===== src/rtl/rv32i_types.sv =====
// Shared core types; the store commit scheduler takes its FSM encoding from here.
package rv32i_types;

  typedef enum logic [1:0] {
    IDLE,
    ISSUE,
    KICK
  } store_commit_state_t;

endpackage


===== src/rtl/commit_tag_fifo.sv =====
// Generic FIFO with wrap-bit pointers; head_data is a combinational read of the oldest entry.
// Push while full and pop while empty are dropped internally; no same-cycle bypass in either direction.
module commit_tag_fifo #(
  parameter int DEPTH = 8,
  parameter int WIDTH = 4
) (
  input  logic             clk,
  input  logic             rst_n,
  input  logic             push,
  input  logic [WIDTH-1:0] push_data,
  input  logic             pop,
  output logic [WIDTH-1:0] head_data,
  output logic             full,
  output logic             empty
);

  localparam int AW = $clog2(DEPTH);

  logic [AW:0]      head_q, head_d;
  logic [AW:0]      tail_q, tail_d;
  logic [WIDTH-1:0] mem_q [DEPTH];
  logic             do_push;
  logic             do_pop;

  // The extra MSB distinguishes full from empty when the low index bits match.
  assign full      = (head_q[AW] != tail_q[AW]) && (head_q[AW-1:0] == tail_q[AW-1:0]);
  assign empty     = (head_q == tail_q);
  assign head_data = mem_q[head_q[AW-1:0]];

  always_comb begin
    do_push = push && !full;
    do_pop  = pop && !empty;
    tail_d  = tail_q + {{AW{1'b0}}, do_push};
    head_d  = head_q + {{AW{1'b0}}, do_pop};
  end

  always_ff @(posedge clk) begin
    if (!rst_n) begin
      head_q <= '0;
      tail_q <= '0;
    end else begin
      head_q <= head_d;
      tail_q <= tail_d;
    end
  end

  always_ff @(posedge clk) begin
    if (do_push) begin
      mem_q[tail_q[AW-1:0]] <= push_data;
    end
  end

endmodule


===== src/rtl/store_commit_sched.sv =====
// Drains retired stores to the dcache in commit order, one write at a time, then frees the tag.
// Commit to ISSUE takes 2 cycles from an empty idle queue; the tag kick follows dmem_resp by 1 cycle.
module store_commit_sched
  import rv32i_types::*;
#(
  parameter int TAG_DEPTH = 16,
  parameter int CQ_DEPTH  = 8
) (
  input  logic                         clk,
  input  logic                         rst_n,
  input  logic                         commit_valid,
  input  logic [$clog2(TAG_DEPTH)-1:0] commit_tag,
  output logic                         commit_ready,
  output logic [$clog2(TAG_DEPTH)-1:0] stq_rd_tag,
  input  logic [31:0]                  stq_rd_addr,
  input  logic [31:0]                  stq_rd_wdata,
  input  logic [3:0]                   stq_rd_wmask,
  output logic [31:0]                  dmem_addr,
  output logic [31:0]                  dmem_wdata,
  output logic [3:0]                   dmem_wmask,
  input  logic                         dmem_resp,
  output logic [$clog2(TAG_DEPTH)-1:0] wb_store_tag,
  output logic                         wb_store_tag_kick,
  output logic                         committed_pending
);

  localparam int TAG_W = $clog2(TAG_DEPTH);

  store_commit_state_t state_q, state_d;
  logic [31:0]         addr_q, addr_d;
  logic [31:0]         wdata_q, wdata_d;
  logic [3:0]          wmask_q, wmask_d;
  logic [TAG_W-1:0]    tag_q, tag_d;
  logic                kick_q, kick_d;
  logic [TAG_W-1:0]    head_tag;
  logic                fifo_full;
  logic                fifo_empty;
  logic                fifo_pop;

  commit_tag_fifo #(
    .DEPTH (CQ_DEPTH),
    .WIDTH (TAG_W)
  ) u_commit_tag_fifo (
    .clk       (clk),
    .rst_n     (rst_n),
    .push      (commit_valid && !fifo_full),
    .push_data (commit_tag),
    .pop       (fifo_pop),
    .head_data (head_tag),
    .full      (fifo_full),
    .empty     (fifo_empty)
  );

  assign commit_ready      = !fifo_full;
  assign stq_rd_tag        = head_tag;
  assign dmem_addr         = addr_q;
  assign dmem_wdata        = wdata_q;
  assign dmem_wmask        = (state_q == ISSUE) ? wmask_q : 4'h0;
  assign wb_store_tag      = tag_q;
  assign wb_store_tag_kick = kick_q;
  assign committed_pending = !fifo_empty || (state_q != IDLE);

  // The head entry stays in the FIFO until the dcache acknowledges it, so it
  // still counts toward full while the write is in flight.
  always_comb begin
    state_d  = state_q;
    addr_d   = addr_q;
    wdata_d  = wdata_q;
    wmask_d  = wmask_q;
    tag_d    = tag_q;
    kick_d   = 1'b0;
    fifo_pop = 1'b0;
    case (state_q)
      IDLE: begin
        if (!fifo_empty) begin
          addr_d  = stq_rd_addr;
          wdata_d = stq_rd_wdata;
          wmask_d = stq_rd_wmask;
          tag_d   = head_tag;
          state_d = ISSUE;
        end
      end
      ISSUE: begin
        if (dmem_resp) begin
          fifo_pop = 1'b1;
          wmask_d  = 4'h0;
          kick_d   = 1'b1;
          state_d  = KICK;
        end
      end
      KICK: begin
        state_d = IDLE;
      end
      default: begin
        wmask_d = 4'h0;
        state_d = IDLE;
      end
    endcase
  end

  always_ff @(posedge clk) begin
    if (!rst_n) begin
      state_q <= IDLE;
      addr_q  <= '0;
      wdata_q <= '0;
      wmask_q <= '0;
      tag_q   <= '0;
      kick_q  <= 1'b0;
    end else begin
      state_q <= state_d;
      addr_q  <= addr_d;
      wdata_q <= wdata_d;
      wmask_q <= wmask_d;
      tag_q   <= tag_d;
      kick_q  <= kick_d;
    end
  end

endmodule

===== config.mk =====
export PLATFORM = ihp-sg13g2
export DESIGN_NAME = store_commit_sched
export DESIGN_NICKNAME = d
export VERILOG_FILES = /design/src/rtl/rv32i_types.sv /design/src/rtl/commit_tag_fifo.sv /design/src/rtl/store_commit_sched.sv
export SDC_FILE = /design/constraint.sdc
export NUM_CORES = 1
export LEC_CHECK = 0
export ABC_AREA = 1
export BUFFER_PORTS_ARGS = -buffer_cell sg13g2_buf_2
export CAP_MARGIN = 20
export CORE_MARGIN = 20
export CORE_UTILIZATION = 53
export DETAILED_ROUTE_END_ITERATION = 16
export PLACE_DENSITY = 0.91
export SETUP_SLACK_MARGIN = 0.15
export SLEW_MARGIN = 25
export SYNTH_ARGS = -nofsm -noshare
export SYNTH_HDL_FRONTEND = slang
export SYNTH_SLANG_ARGS = --single-unit

===== constraint.sdc =====
create_clock -name clk -period 1.4 [get_ports clk]
set_input_delay 0.21 -clock clk [delete_from_list [all_inputs] [get_ports clk]]
set_output_delay 0.21 -clock clk [all_outputs]
set_load 0.05 [all_outputs]

==> results of run 1 <==
==> kinds of logic after synthesis <==
kind of cell | share of synthesized area
AOI/OAI and AO/OA | 0.196
buffers and inverters | 0.102
DFF | 0.594
and+or+nand+nor | 0.0928
xor gates and xnor gates | 0.00612
muxes | 0.00766
other | 0.000766
==> worst max-delay path: cells and delay by family, from the launching register on <==
kind            cells  cell delay, ns
simple gates        3            0.23
buf+inv            10            0.76
flops               1            0.23
compound gates      4            0.34
==> flip-flops by register name (all words and copies together), names as in the netlist <==
name	count
wmask_q	4
dmem_wdata	32
wb_store_tag	4
u_commit_tag_fifo.head_q	4
state_q	2
wb_store_tag_kick	1
u_commit_tag_fifo.mem_q	32
dmem_addr	32
u_commit_tag_fifo.tail_q	4
==> per-stage QoR <==
step | util | instances | power [W] | worst slack [ns]
after floorplan | - | 676 | 0.00644 | 0.114
after CTS | 0.882 | 1015 | 0.0105 | -0.0929
after global routing | 0.941 | 1056 | 0.0118 | -0.364
after detailed placement | 0.686 | 859 | 0.00701 | -0.0380
after global placement | 0.685 | 858 | 0.00693 | 0.102
final | 0.941 | 1056 | 0.0116 | -0.319
==> cells in the final DEF, fill, tap and decap left out <==
master           n
nor3_2           9
xnor2_1          3
a21oi_2         24
o21ai_1        111
nor3_1           2
a22oi_1          4
nor2_1          12
inv_2            2
buf_1           67
dfrbpq_2         5
a21oi_1         65
nand2_2         20
nand2b_1         6
dfrbpq_1       110
nand4_1          2
nand2_1         26
inv_1           97
nand3_1         12
buf_8           49
nor2_2           8
buf_2          162
and2_1           1
nor2b_2          7
dlygate4sd3_1   58
antennanp        1
xor2_1           1
buf_4           41
tiehi          115
buf_16          28
mux2_1           4
inv_4            4
==> where the power goes <==
| group | switching [W] | total, W | internal, W |
|---|---|---|---|
| sequential | 0.000249 | 0.00534 | 0.00509 |
| combinational | 0.00177 | 0.00316 | 0.00139 |
| clock | 0.00135 | 0.00308 | 0.00173 |
| total | 0.00337 | 0.0116 | 0.00820 |
==> layout make-up <==
| cell class | instances | area (µm²) | share of cell area |
|---|---|---|---|
| Timing Repair Buffer | 356 | 5070 | 0.314 |
| Sequential cell | 115 | 5640 | 0.350 |
| Tie cell | 115 | 835 | 0.0517 |
| Multi-Input combinational cell | 317 | 3150 | 0.195 |
| Clock buffer | 49 | 856 | 0.0531 |
| Antenna cell | 1 | 5.44 | 0.000337 |
| Clock inverter | 13 | 70.8 | 0.00438 |
| Inverter | 90 | 515 | 0.0319 |
==> worst max path at each step <==
stage                      end  slack [ns]  depth (start not counted)
2_1_floorplan  wb_store_tag[1]        0.11                          9
3_3_place_gp     stq_rd_tag[3]        0.10                          6
3_5_place_dp      dmem_addr[3]       -0.04                         10
4_1_cts          stq_rd_tag[2]       -0.09                          6
5_1_grt        wb_store_tag[3]       -0.36                         17
6_report       wb_store_tag[3]       -0.32                         17
==> metal layers <==
layer	wire length, µm	up-vias	share of wire
Metal5	288	-	0.0066
Metal3	15500	945	0.35
Metal2	19500	3525	0.44
Metal1	-	2791	-
Metal4	8550	45	0.20
==> what timing repair did <==
action / in CTS / in global routing
setup endpoints to repair: 87 / 121
hold endpoints to repair: 56 / 2
pin swaps: 24 / 41
setup buffers: 38 / 38
hold buffers: 56 / 2
resized for setup: 160 / 95
gates cloned: 0 / 0
==> results.py, run 1 <==
metrics = {
    "sta": {
        "timing.clock.skew_ns": 0.0142,
        "worst_pin_slew_ns": 0.269,
        "drv_slew": 0,
        "hold_slack_ns": 0.0184,
        "hold_viol_final": 0,
        "rsz0062_at_grt": "yes",
        "setup_tns_ns": -14.58,
        "drv_fanout": 1,
        "slew_headroom": 0.893,
        "fin_ws_ns": -0.319,
        "fmax_mhz": 582,
        "min_period_over_period": 1.23,
        "finalCriticalPeriod_ns": 1.72,
        "setup_viol": 117,
    },
    "floorplanning": {
        "ios": 155,
        "die-area_mm2": 0.0302,
        "initial_utilization": 0.553,
        "die_x_um": 174,
        "die_y_um": 174,
        "core_area_mm2": 0.0171,
        "num_rows": 34,
        "taps": 0,
    },
    "setup_path": {
        "worst_path_largest_cell_delay_ns": 0.23,
        "slowest_stage": "dfrbpq_2",
        "reg2reg_from": "u_commit_tag_fifo.head_q[2]",
        "critPathRequiredTime_ns": 1.69,
        "path_class": "reg2reg",
        "startpoint": "u_commit_tag_fifo.head_q[2]",
        "worstPathMaxFanout": 6,
        "crit_arrival_ns": 2.01,
        "path_common_cell": "buf_1",
        "crit_chain": "inv_4 > buf_8 > a21oi_2 > o21ai_1 > o21ai_1 > nor2_1 > a21oi_2 > buf_1 > buf_1 > buf_1 > buf_1 > buf_1 > buf_1 > buf_1 > buf_2 > nor2_2 > nor3_1",
        "startpoint_type": "flop",
        "r2r_slack_ns": -0.32,
        "end_kind": "flop",
        "r2r-end": "wb_store_tag[3]",
        "reg2reg_depth": 17,
    },
    "layout": {
        "fillers": 231,
        "fin_nets": 1120,
        "syn_to_final_growth_pct": 70.3,
        "final_layout_size_suffix_gt1_frac": 0.340,
        "fin_area_mm2": 0.0161,
    },
    "drt": {
        "vias": 7306,
        "drc": 0,
        "post_drt_wl_per_cell_um": 41.4,
        "ant_nets": 0,
        "first_pass_iters": 5,
        "vias_per_cell": 6.92,
        "wirelength_um": 43800,
        "drt_iter0_drc": 969,
    },
    "synthesis": {
        "synth_common_cells": "115 x dfrbpq_1, 111 x o21ai_1, 89 x a21oi_1",
        "yosys.area.top_type": "dfrbpq_1",
        "syn-instance-count": 562,
        "synth_area_mm2": 0.00948,
        "synth.area.top_cells": "dfrbpq_1 59%, o21ai_1 11%, a21oi_1 8.5%",
        "synth_warnings": 1,
        "synth_area_per_cell_um2": 16.9,
        "ys_types": 26,
        "synth_top_area_frac": 0.594,
        "yosysMostFrequentCell": "dfrbpq_1",
        "synth-seq-cells": 115,
        "yosysSeqAreaShare": 0.594,
        "ys.flop_type": "dfrbpq_1",
    },
    "clock_tree": {
        "cts_buffers": 49,
        "cts_max_path_buffers": 3,
        "cts_tree": "done",
        "worstSkewPairLatency_ns": 0.44,
        "path_clk_slew_ns": 0.05,
        "cts.sinks": 115,
        "htree_levels": 5,
        "cts_root_buffer": "buf_4",
    },
    "grt": {
        "use_metal4": 0.0318,
        "grtUsagemetal2": 0.433,
        "busiest_layer": "Metal2",
        "grt_start_max_net_pins": 17,
        "metal3_usage": 0.180,
        "first_global_vias": 6175,
        "grt_usage": 0.152,
        "grt_pass1_wl_um": 50500,
        "overflow": 0,
        "antenna_found_initial": 1,
    },
    "power_and_ir_drop": {
        "leakage_nw": 291,
        "ir_worst_vdd_v": 0.0124,
        "power_density_mw_per_mm2": 717,
    },
    "status": {
        "violations": "fanout limit, setup timing",
        "outcome": "complete, but fails checks",
    },
    "flow_run": {
        "max-cap-violations": 0,
    },
    "hold_path": {
        "min-delay-start": "stq_rd_wdata[22]",
        "min_path_type": "in2reg",
        "hold_end": "dmem_wdata[22]",
        "min_path_cells": 3,
    },
    "placed_design": {
        "place_area_mm2": 0.0118,
        "portBuffers": 154,
        "gp_congestion": 0.600,
        "dpl.hpwl_um": 17300,
    },
}
Power figures use the tool's default switching activity.
==> inputs of run 2 (changes only) <==
==> constraint.sdc (replaced) <==
create_clock -name clk -period 1.8 [get_ports clk]
set_input_delay 0.27 -clock clk [delete_from_list [all_inputs] [get_ports clk]]
set_output_delay 0.27 -clock clk [all_outputs]
set_load 0.05 [all_outputs]
==> run 2 against run 1 <==
Compared with the run above:
- the flow finishes with violations (fanout limit)
- die area unchanged
- design area down 21%
- sequential power down 23%
- combinational power down 56%
- via count down 31%
- critical path depth down 10
- power down 34%
- clock skew about the same
- first-iteration DRC count down 65%
==> results.py, run 2 (same netlist as run 1, synthesis figures left out) <==
metrics = {
    "status": {
        "outcome": "complete, but fails checks",
        "violations": "fanout limit",
    },
    "power_and_ir_drop": {
        "pwr-share-seq": 0.536,
        "p_sw_w": 0.00190,
        "p_clk_frac": 0.282,
        "switching_share": 0.250,
        "power_density_mw_per_mm2": 597,
        "leakage_nw": 372,
        "ir_worst_vdd_v": 0.00657,
        "power_frac_comb": 0.182,
        "internal_power_w": 0.00572,
    },
    "floorplanning": {
        "initial_utilization": 0.553,
        "taps": 0,
        "die_y_um": 174,
        "die-area_mm2": 0.0302,
        "num_rows": 34,
        "core_area_mm2": 0.0171,
        "ios": 155,
        "die_x_um": 174,
    },
    "hold_path": {
        "min-delay-start": "commit_tag[2]",
        "min_path_cells": 3,
        "hold_end": "u_commit_tag_fifo.mem_q[3][2]",
        "min_path_type": "in2reg",
    },
    "drt": {
        "vias": 5036,
        "drt_iter0_drc": 338,
        "vias_per_cell": 5.47,
        "first_pass_iters": 5,
        "drc": 0,
        "wirelength_um": 23000,
        "post_drt_wl_per_cell_um": 24.9,
        "ant_nets": 0,
    },
    "grt": {
        "grt_pass1_wl_um": 34500,
        "busiest_layer": "Metal2",
        "metal3_usage": 0.134,
        "grt_start_max_net_pins": 17,
        "grt_usage": 0.101,
        "use_metal4": 0.00731,
        "overflow": 0,
        "first_global_vias": 4835,
        "grtUsagemetal2": 0.281,
        "antenna_found_initial": 0,
    },
    "clock_tree": {
        "htree_levels": 5,
        "cts_buffers": 49,
        "worstSkewPairLatency_ns": 0.43,
        "cts_root_buffer": "buf_4",
        "cts_tree": "done",
        "cts_max_path_buffers": 3,
        "path_clk_slew_ns": 0.03,
        "cts.sinks": 115,
    },
    "sta": {
        "setup_tns_ns": 0,
        "timing.clock.skew_ns": 0.0141,
        "rsz0062_at_grt": "yes",
        "fmax_mhz": 615,
        "worst_pin_slew_ns": 0.316,
        "slew_headroom": 0.874,
        "hold_viol_final": 0,
        "drv_fanout": 1,
        "min_period_over_period": 0.904,
        "drv_slew": 0,
        "setup_viol": 0,
        "finalCriticalPeriod_ns": 1.63,
    },
    "setup_path": {
        "end_kind": "output port",
        "startpoint_type": "flop",
        "crit_arrival_ns": 1.36,
        "reg2reg_depth": 11,
        "reg2reg_from": "u_commit_tag_fifo.head_q[0]",
        "critPathRequiredTime_ns": 1.53,
        "r2r-end": "dmem_wdata[18]",
        "path_class": "reg2out",
        "r2r_slack_ns": 0.31,
        "worstPathMaxFanout": 8,
    },
    "layout": {
        "fillers": 700,
        "fin_nets": 986,
        "antenna_cells": 0,
        "final-seq-area_mm2": 0.00564,
        "final_common_cell": "buf_2",
        "syn_to_final_growth_pct": 34.7,
        "multi_input_area_mm2": 0.00289,
        "final_layout_size_suffix_gt1_frac": 0.249,
        "final_util": 0.745,
        "mostFrequentLayoutCells": "156 x buf_2, 115 x tiehi, 113 x dfrbpq_1",
    },
    "placed_design": {
        "gp_congestion": 0.597,
        "dpl.hpwl_um": 16600,
        "portBuffers": 154,
    },
    "flow_run": {
        "max-cap-violations": 0,
    },
}
==> run 2: cell count changes in the layout (fill, tap and decap cells not counted), sizes merged <==
cell,previous run,this run
buf,347,271
dlygate4sd3,58,0
antennanp,1,0
==> run 2: worst max-delay path, cell delays in order, from the launching register on <==
cell and delay (ns):
dfrbpq_2 0.22, inv_1 0.06, buf_2 0.14, o21ai_1 0.09, o21ai_1 0.12, nor2_1 0.07
a21oi_2 0.11, buf_8 0.12
==> run 2: layout make-up <==
class	count	share of cell area
sequential	115	0.441
multi-input combinational	317	0.226
timing repair buffer	222	0.155
clock buffer	49	0.0671
tie	115	0.0654
inverter	90	0.0391
clock inverter	13	0.00554
==> run 2: worst max path at each step <==
stage	start	end	depth (start not counted)
floorplan	u_commit_tag_fifo.head_q[2]	wb_store_tag[3]	9
global placement	u_commit_tag_fifo.tail_q[2]	dmem_addr[14]	9
detailed placement	u_commit_tag_fifo.tail_q[2]	dmem_wdata[18]	11
CTS	u_commit_tag_fifo.tail_q[2]	dmem_wdata[18]	11
global route	u_commit_tag_fifo.head_q[2]	stq_rd_tag[0]	8
finish	u_commit_tag_fifo.head_q[2]	stq_rd_tag[0]	7
==> run 2: through the flow <==
stage                     hold slack [ns]  total power, W  area (µm²)  instances  worst slack [ns]
after floorplan                     0.265         0.00501       10300        676             0.474
after global placement              0.274         0.00537       11700        849             0.386
after detailed placement            0.277         0.00542       11700        850             0.139
after CTS                         0.00973         0.00761       12700        912             0.151
after global routing              0.00474         0.00792       12800        921            0.0929
final                              0.0240         0.00762       12800        921             0.173
==> run 2: power groups by stage <==
stage,logic [W],clock network (W),registers [W]
after detailed placement,0.00131,0,0.00411
after CTS,0.00136,0.00216,0.00409
final,0.00139,0.00215,0.00409
after floorplan,0.000538,0,0.00447
after global placement,0.00127,0,0.00410
after global routing,0.00149,0.00231,0.00411
==> run 2: per-layer routing <==
layer / share of wire / wire length, µm / up-vias
Metal2: 0.56 / 12900 / 2315
Metal3: 0.38 / 8610 / 195
Metal5: 0 / 0 / -
Metal1: - / - / 2526
Metal4: 0.062 / 1430 / 0
==> run 2: repair_timing <==
action	4_1_cts	5_1_grt
hold buffers	0	0
setup buffers	0	9
endpoints found under the setup margin	5	7
endpoints found under the hold margin	0	0
pin swaps	0	1
resized for setup	17	7
==> inputs of run 3 (changes only) <==
--- a/config.mk
+++ b/config.mk
@@ -10,8 +10,9 @@
 export CAP_MARGIN = 20
 export CORE_MARGIN = 20
 export CORE_UTILIZATION = 53
+export CTS_BUF_LIST = sg13g2_buf_8 sg13g2_buf_16
 export DETAILED_ROUTE_END_ITERATION = 16
-export PLACE_DENSITY = 0.91
+export PLACE_DENSITY = 0.82
 export SETUP_SLACK_MARGIN = 0.15
 export SLEW_MARGIN = 25
 export SYNTH_ARGS = -nofsm -noshare
==> run 3 against run 2 <==
Compared with the run above:
- worst setup slack better by 0.031 ns
- maximum frequency up 2.0%
- clock skew is 0.0081 ns lower
- the flow still finishes with violations (fanout limit)
- die area did not move
- via count decreased by 3.5%
- critical endpoint is now stq_rd_tag[1]
- critical path type unchanged
- design area up 4.1%
==> results.py, run 3 (same netlist as run 1, synthesis figures left out) <==
metrics = {
    "grt": {
        "grt_usage": 0.0985,
        "first_global_vias": 4805,
        "grt_start_max_net_pins": 17,
        "overflow": 0,
        "antenna_found_initial": 0,
        "grt_pass1_wl_um": 33900,
    },
    "placed_design": {
        "portBuffers": 154,
        "place_area_mm2": 0.0116,
        "gp_congestion": 0.622,
        "dpl.hpwl_um": 16600,
    },
    "drt": {
        "metal3_length_um": 8830,
        "vias": 4860,
        "post_drt_wl_per_cell_um": 24.3,
        "vias_per_cell": 5.36,
        "top_layer": "Metal4",
        "wirelength_um": 22000,
        "ant_nets": 0,
        "drc": 0,
        "first_pass_iters": 5,
        "wl_metal2_um": 12100,
        "drt_iter0_drc": 271,
        "dr_wl_metal4_um": 994,
    },
    "sta": {
        "finalCriticalPeriod_ns": 1.60,
        "slew_headroom": 0.861,
        "hold_viol_final": 0,
        "drv_fanout": 1,
        "rsz0062_at_grt": "yes",
        "fmax_mhz": 627,
        "min_period_over_period": 0.886,
        "drv_slew": 0,
        "worst_pin_slew_ns": 0.348,
        "setup_tns_ns": 0,
        "setup_viol": 0,
        "timing.clock.skew_ns": 0.00603,
    },
    "status": {
        "outcome": "complete, but fails checks",
        "violations": "fanout limit",
    },
    "floorplanning": {
        "core_area_mm2": 0.0171,
        "initial_utilization": 0.553,
        "ios": 155,
        "num_rows": 34,
        "die_x_um": 174,
        "taps": 0,
        "die-area_mm2": 0.0302,
        "die_y_um": 174,
    },
    "clock_tree": {
        "cts_buffers": 49,
        "cts.sinks": 115,
        "cts_root_buffer": "buf_8",
        "cts_max_path_buffers": 3,
        "path_clk_slew_ns": 0.02,
        "worstSkewPairLatency_ns": 0.36,
        "cts_tree": "done",
        "htree_levels": 5,
    },
    "setup_path": {
        "crit_chain": "buf_8 > inv_1 > buf_2 > a21oi_1 > o21ai_1 > o21ai_1 > nor2_1 > a21oi_2 > buf_8",
        "worst_path_largest_cell_delay_ns": 0.21,
        "slowest_stage": "dfrbpq_2",
        "crit_arrival_ns": 1.33,
        "critPathRequiredTime_ns": 1.53,
        "path_delay_family": "buffers and inverters",
        "end_kind": "output port",
        "worstPathMaxFanout": 8,
        "path_class": "reg2out",
        "critPathBufInv": 4,
        "startpoint_type": "flop",
    },
    "power_and_ir_drop": {
        "internal_power_w": 0.00702,
        "ir_worst_vdd_v": 0.0102,
        "p_clk_frac": 0.402,
        "pwr-share-seq": 0.449,
        "switching_share": 0.230,
        "power_frac_comb": 0.148,
        "leakage_nw": 353,
        "p_sw_w": 0.00210,
        "power_density_mw_per_mm2": 686,
    },
    "flow_run": {
        "max-cap-violations": 0,
    },
    "layout": {
        "mostFrequentLayoutCells": "155 x buf_2, 115 x tiehi, 114 x dfrbpq_1",
        "final-seq-area_mm2": 0.00564,
        "syn_to_final_growth_pct": 40.3,
        "multi_input_area_mm2": 0.00288,
        "final_layout_size_suffix_gt1_frac": 0.248,
        "antenna_cells": 0,
        "final_common_cell": "buf_2",
        "fin_nets": 971,
        "fin_area_mm2": 0.0133,
        "fillers": 681,
    },
    "hold_path": {
        "min_path_type": "in2reg",
    },
}
## run 3: path summary, 6_finish.rpt
path / slack (ns) / cells after the start / from / end
worst max-delay path: 0.20 / 9 / u_commit_tag_fifo.head_q[2] / stq_rd_tag[1]
worst min-delay path: 0.09 / 3 / commit_tag[1] / u_commit_tag_fifo.mem_q[3][1]
worst max register to register: 0.28 / 9 / u_commit_tag_fifo.tail_q[2] / dmem_addr[3]
worst min register to register: 0.29 / 2 / dmem_wdata[28] / dmem_wdata[28]
## run 3: per-layer routing
layer   vias up  GRT usage
Metal1     2492          -
Metal4        0    0.00567
Metal2     2218      0.267
Metal3      150      0.137
Metal5        -          0
## run 3: worst register-to-register path, stage delays in order (launching register included)
cell      delay, ns
dfrbpq_1       0.27
xnor2_1        0.14
nand2_1        0.11
nor3_2         0.14
inv_2          0.09
nand2_2        0.09
buf_1          0.16
buf_1          0.20
o21ai_1        0.10
a21oi_1        0.09
## run 3: cell type report
type                       instances  share of cell area
tie                              115              0.0628
timing repair buffer             207               0.141
clock buffer                      49               0.113
multi-input combinational        317               0.217
inverter                          90              0.0372
sequential                       115               0.424
clock inverter                    13             0.00532
## run 3: power groups by stage
stage	sequential, W	clock [W]	combinational [W]
3_5_place_dp	0.00412	0	0.00130
4_1_cts	0.00410	0.00369	0.00134
6_report	0.00410	0.00367	0.00135
3_3_place_gp	0.00410	0	0.00127
2_1_floorplan	0.00447	0	0.000538
5_1_grt	0.00413	0.00384	0.00146
## run 3: repair_timing
item,in CTS,in global routing
pin swaps,0,1
setup endpoints to repair,4,8
setup buffers,0,1
hold buffers,0,0
resized for setup,15,5
## run 3: through the flow
step / setup WS (ns) / power [W] / cells / util / hold WS [ns]
finish: 0.204 / 0.00913 / 906 / 0.775 / 0.0904
global route: 0.120 / 0.00942 / 906 / 0.775 / 0.0734
CTS: 0.142 / 0.00914 / 905 / 0.773 / 0.0629
detailed placement: 0.285 / 0.00541 / 843 / 0.677 / 0.278
global placement: 0.341 / 0.00537 / 843 / 0.677 / 0.275
floorplan: 0.474 / 0.00501 / 676 / - / 0.265
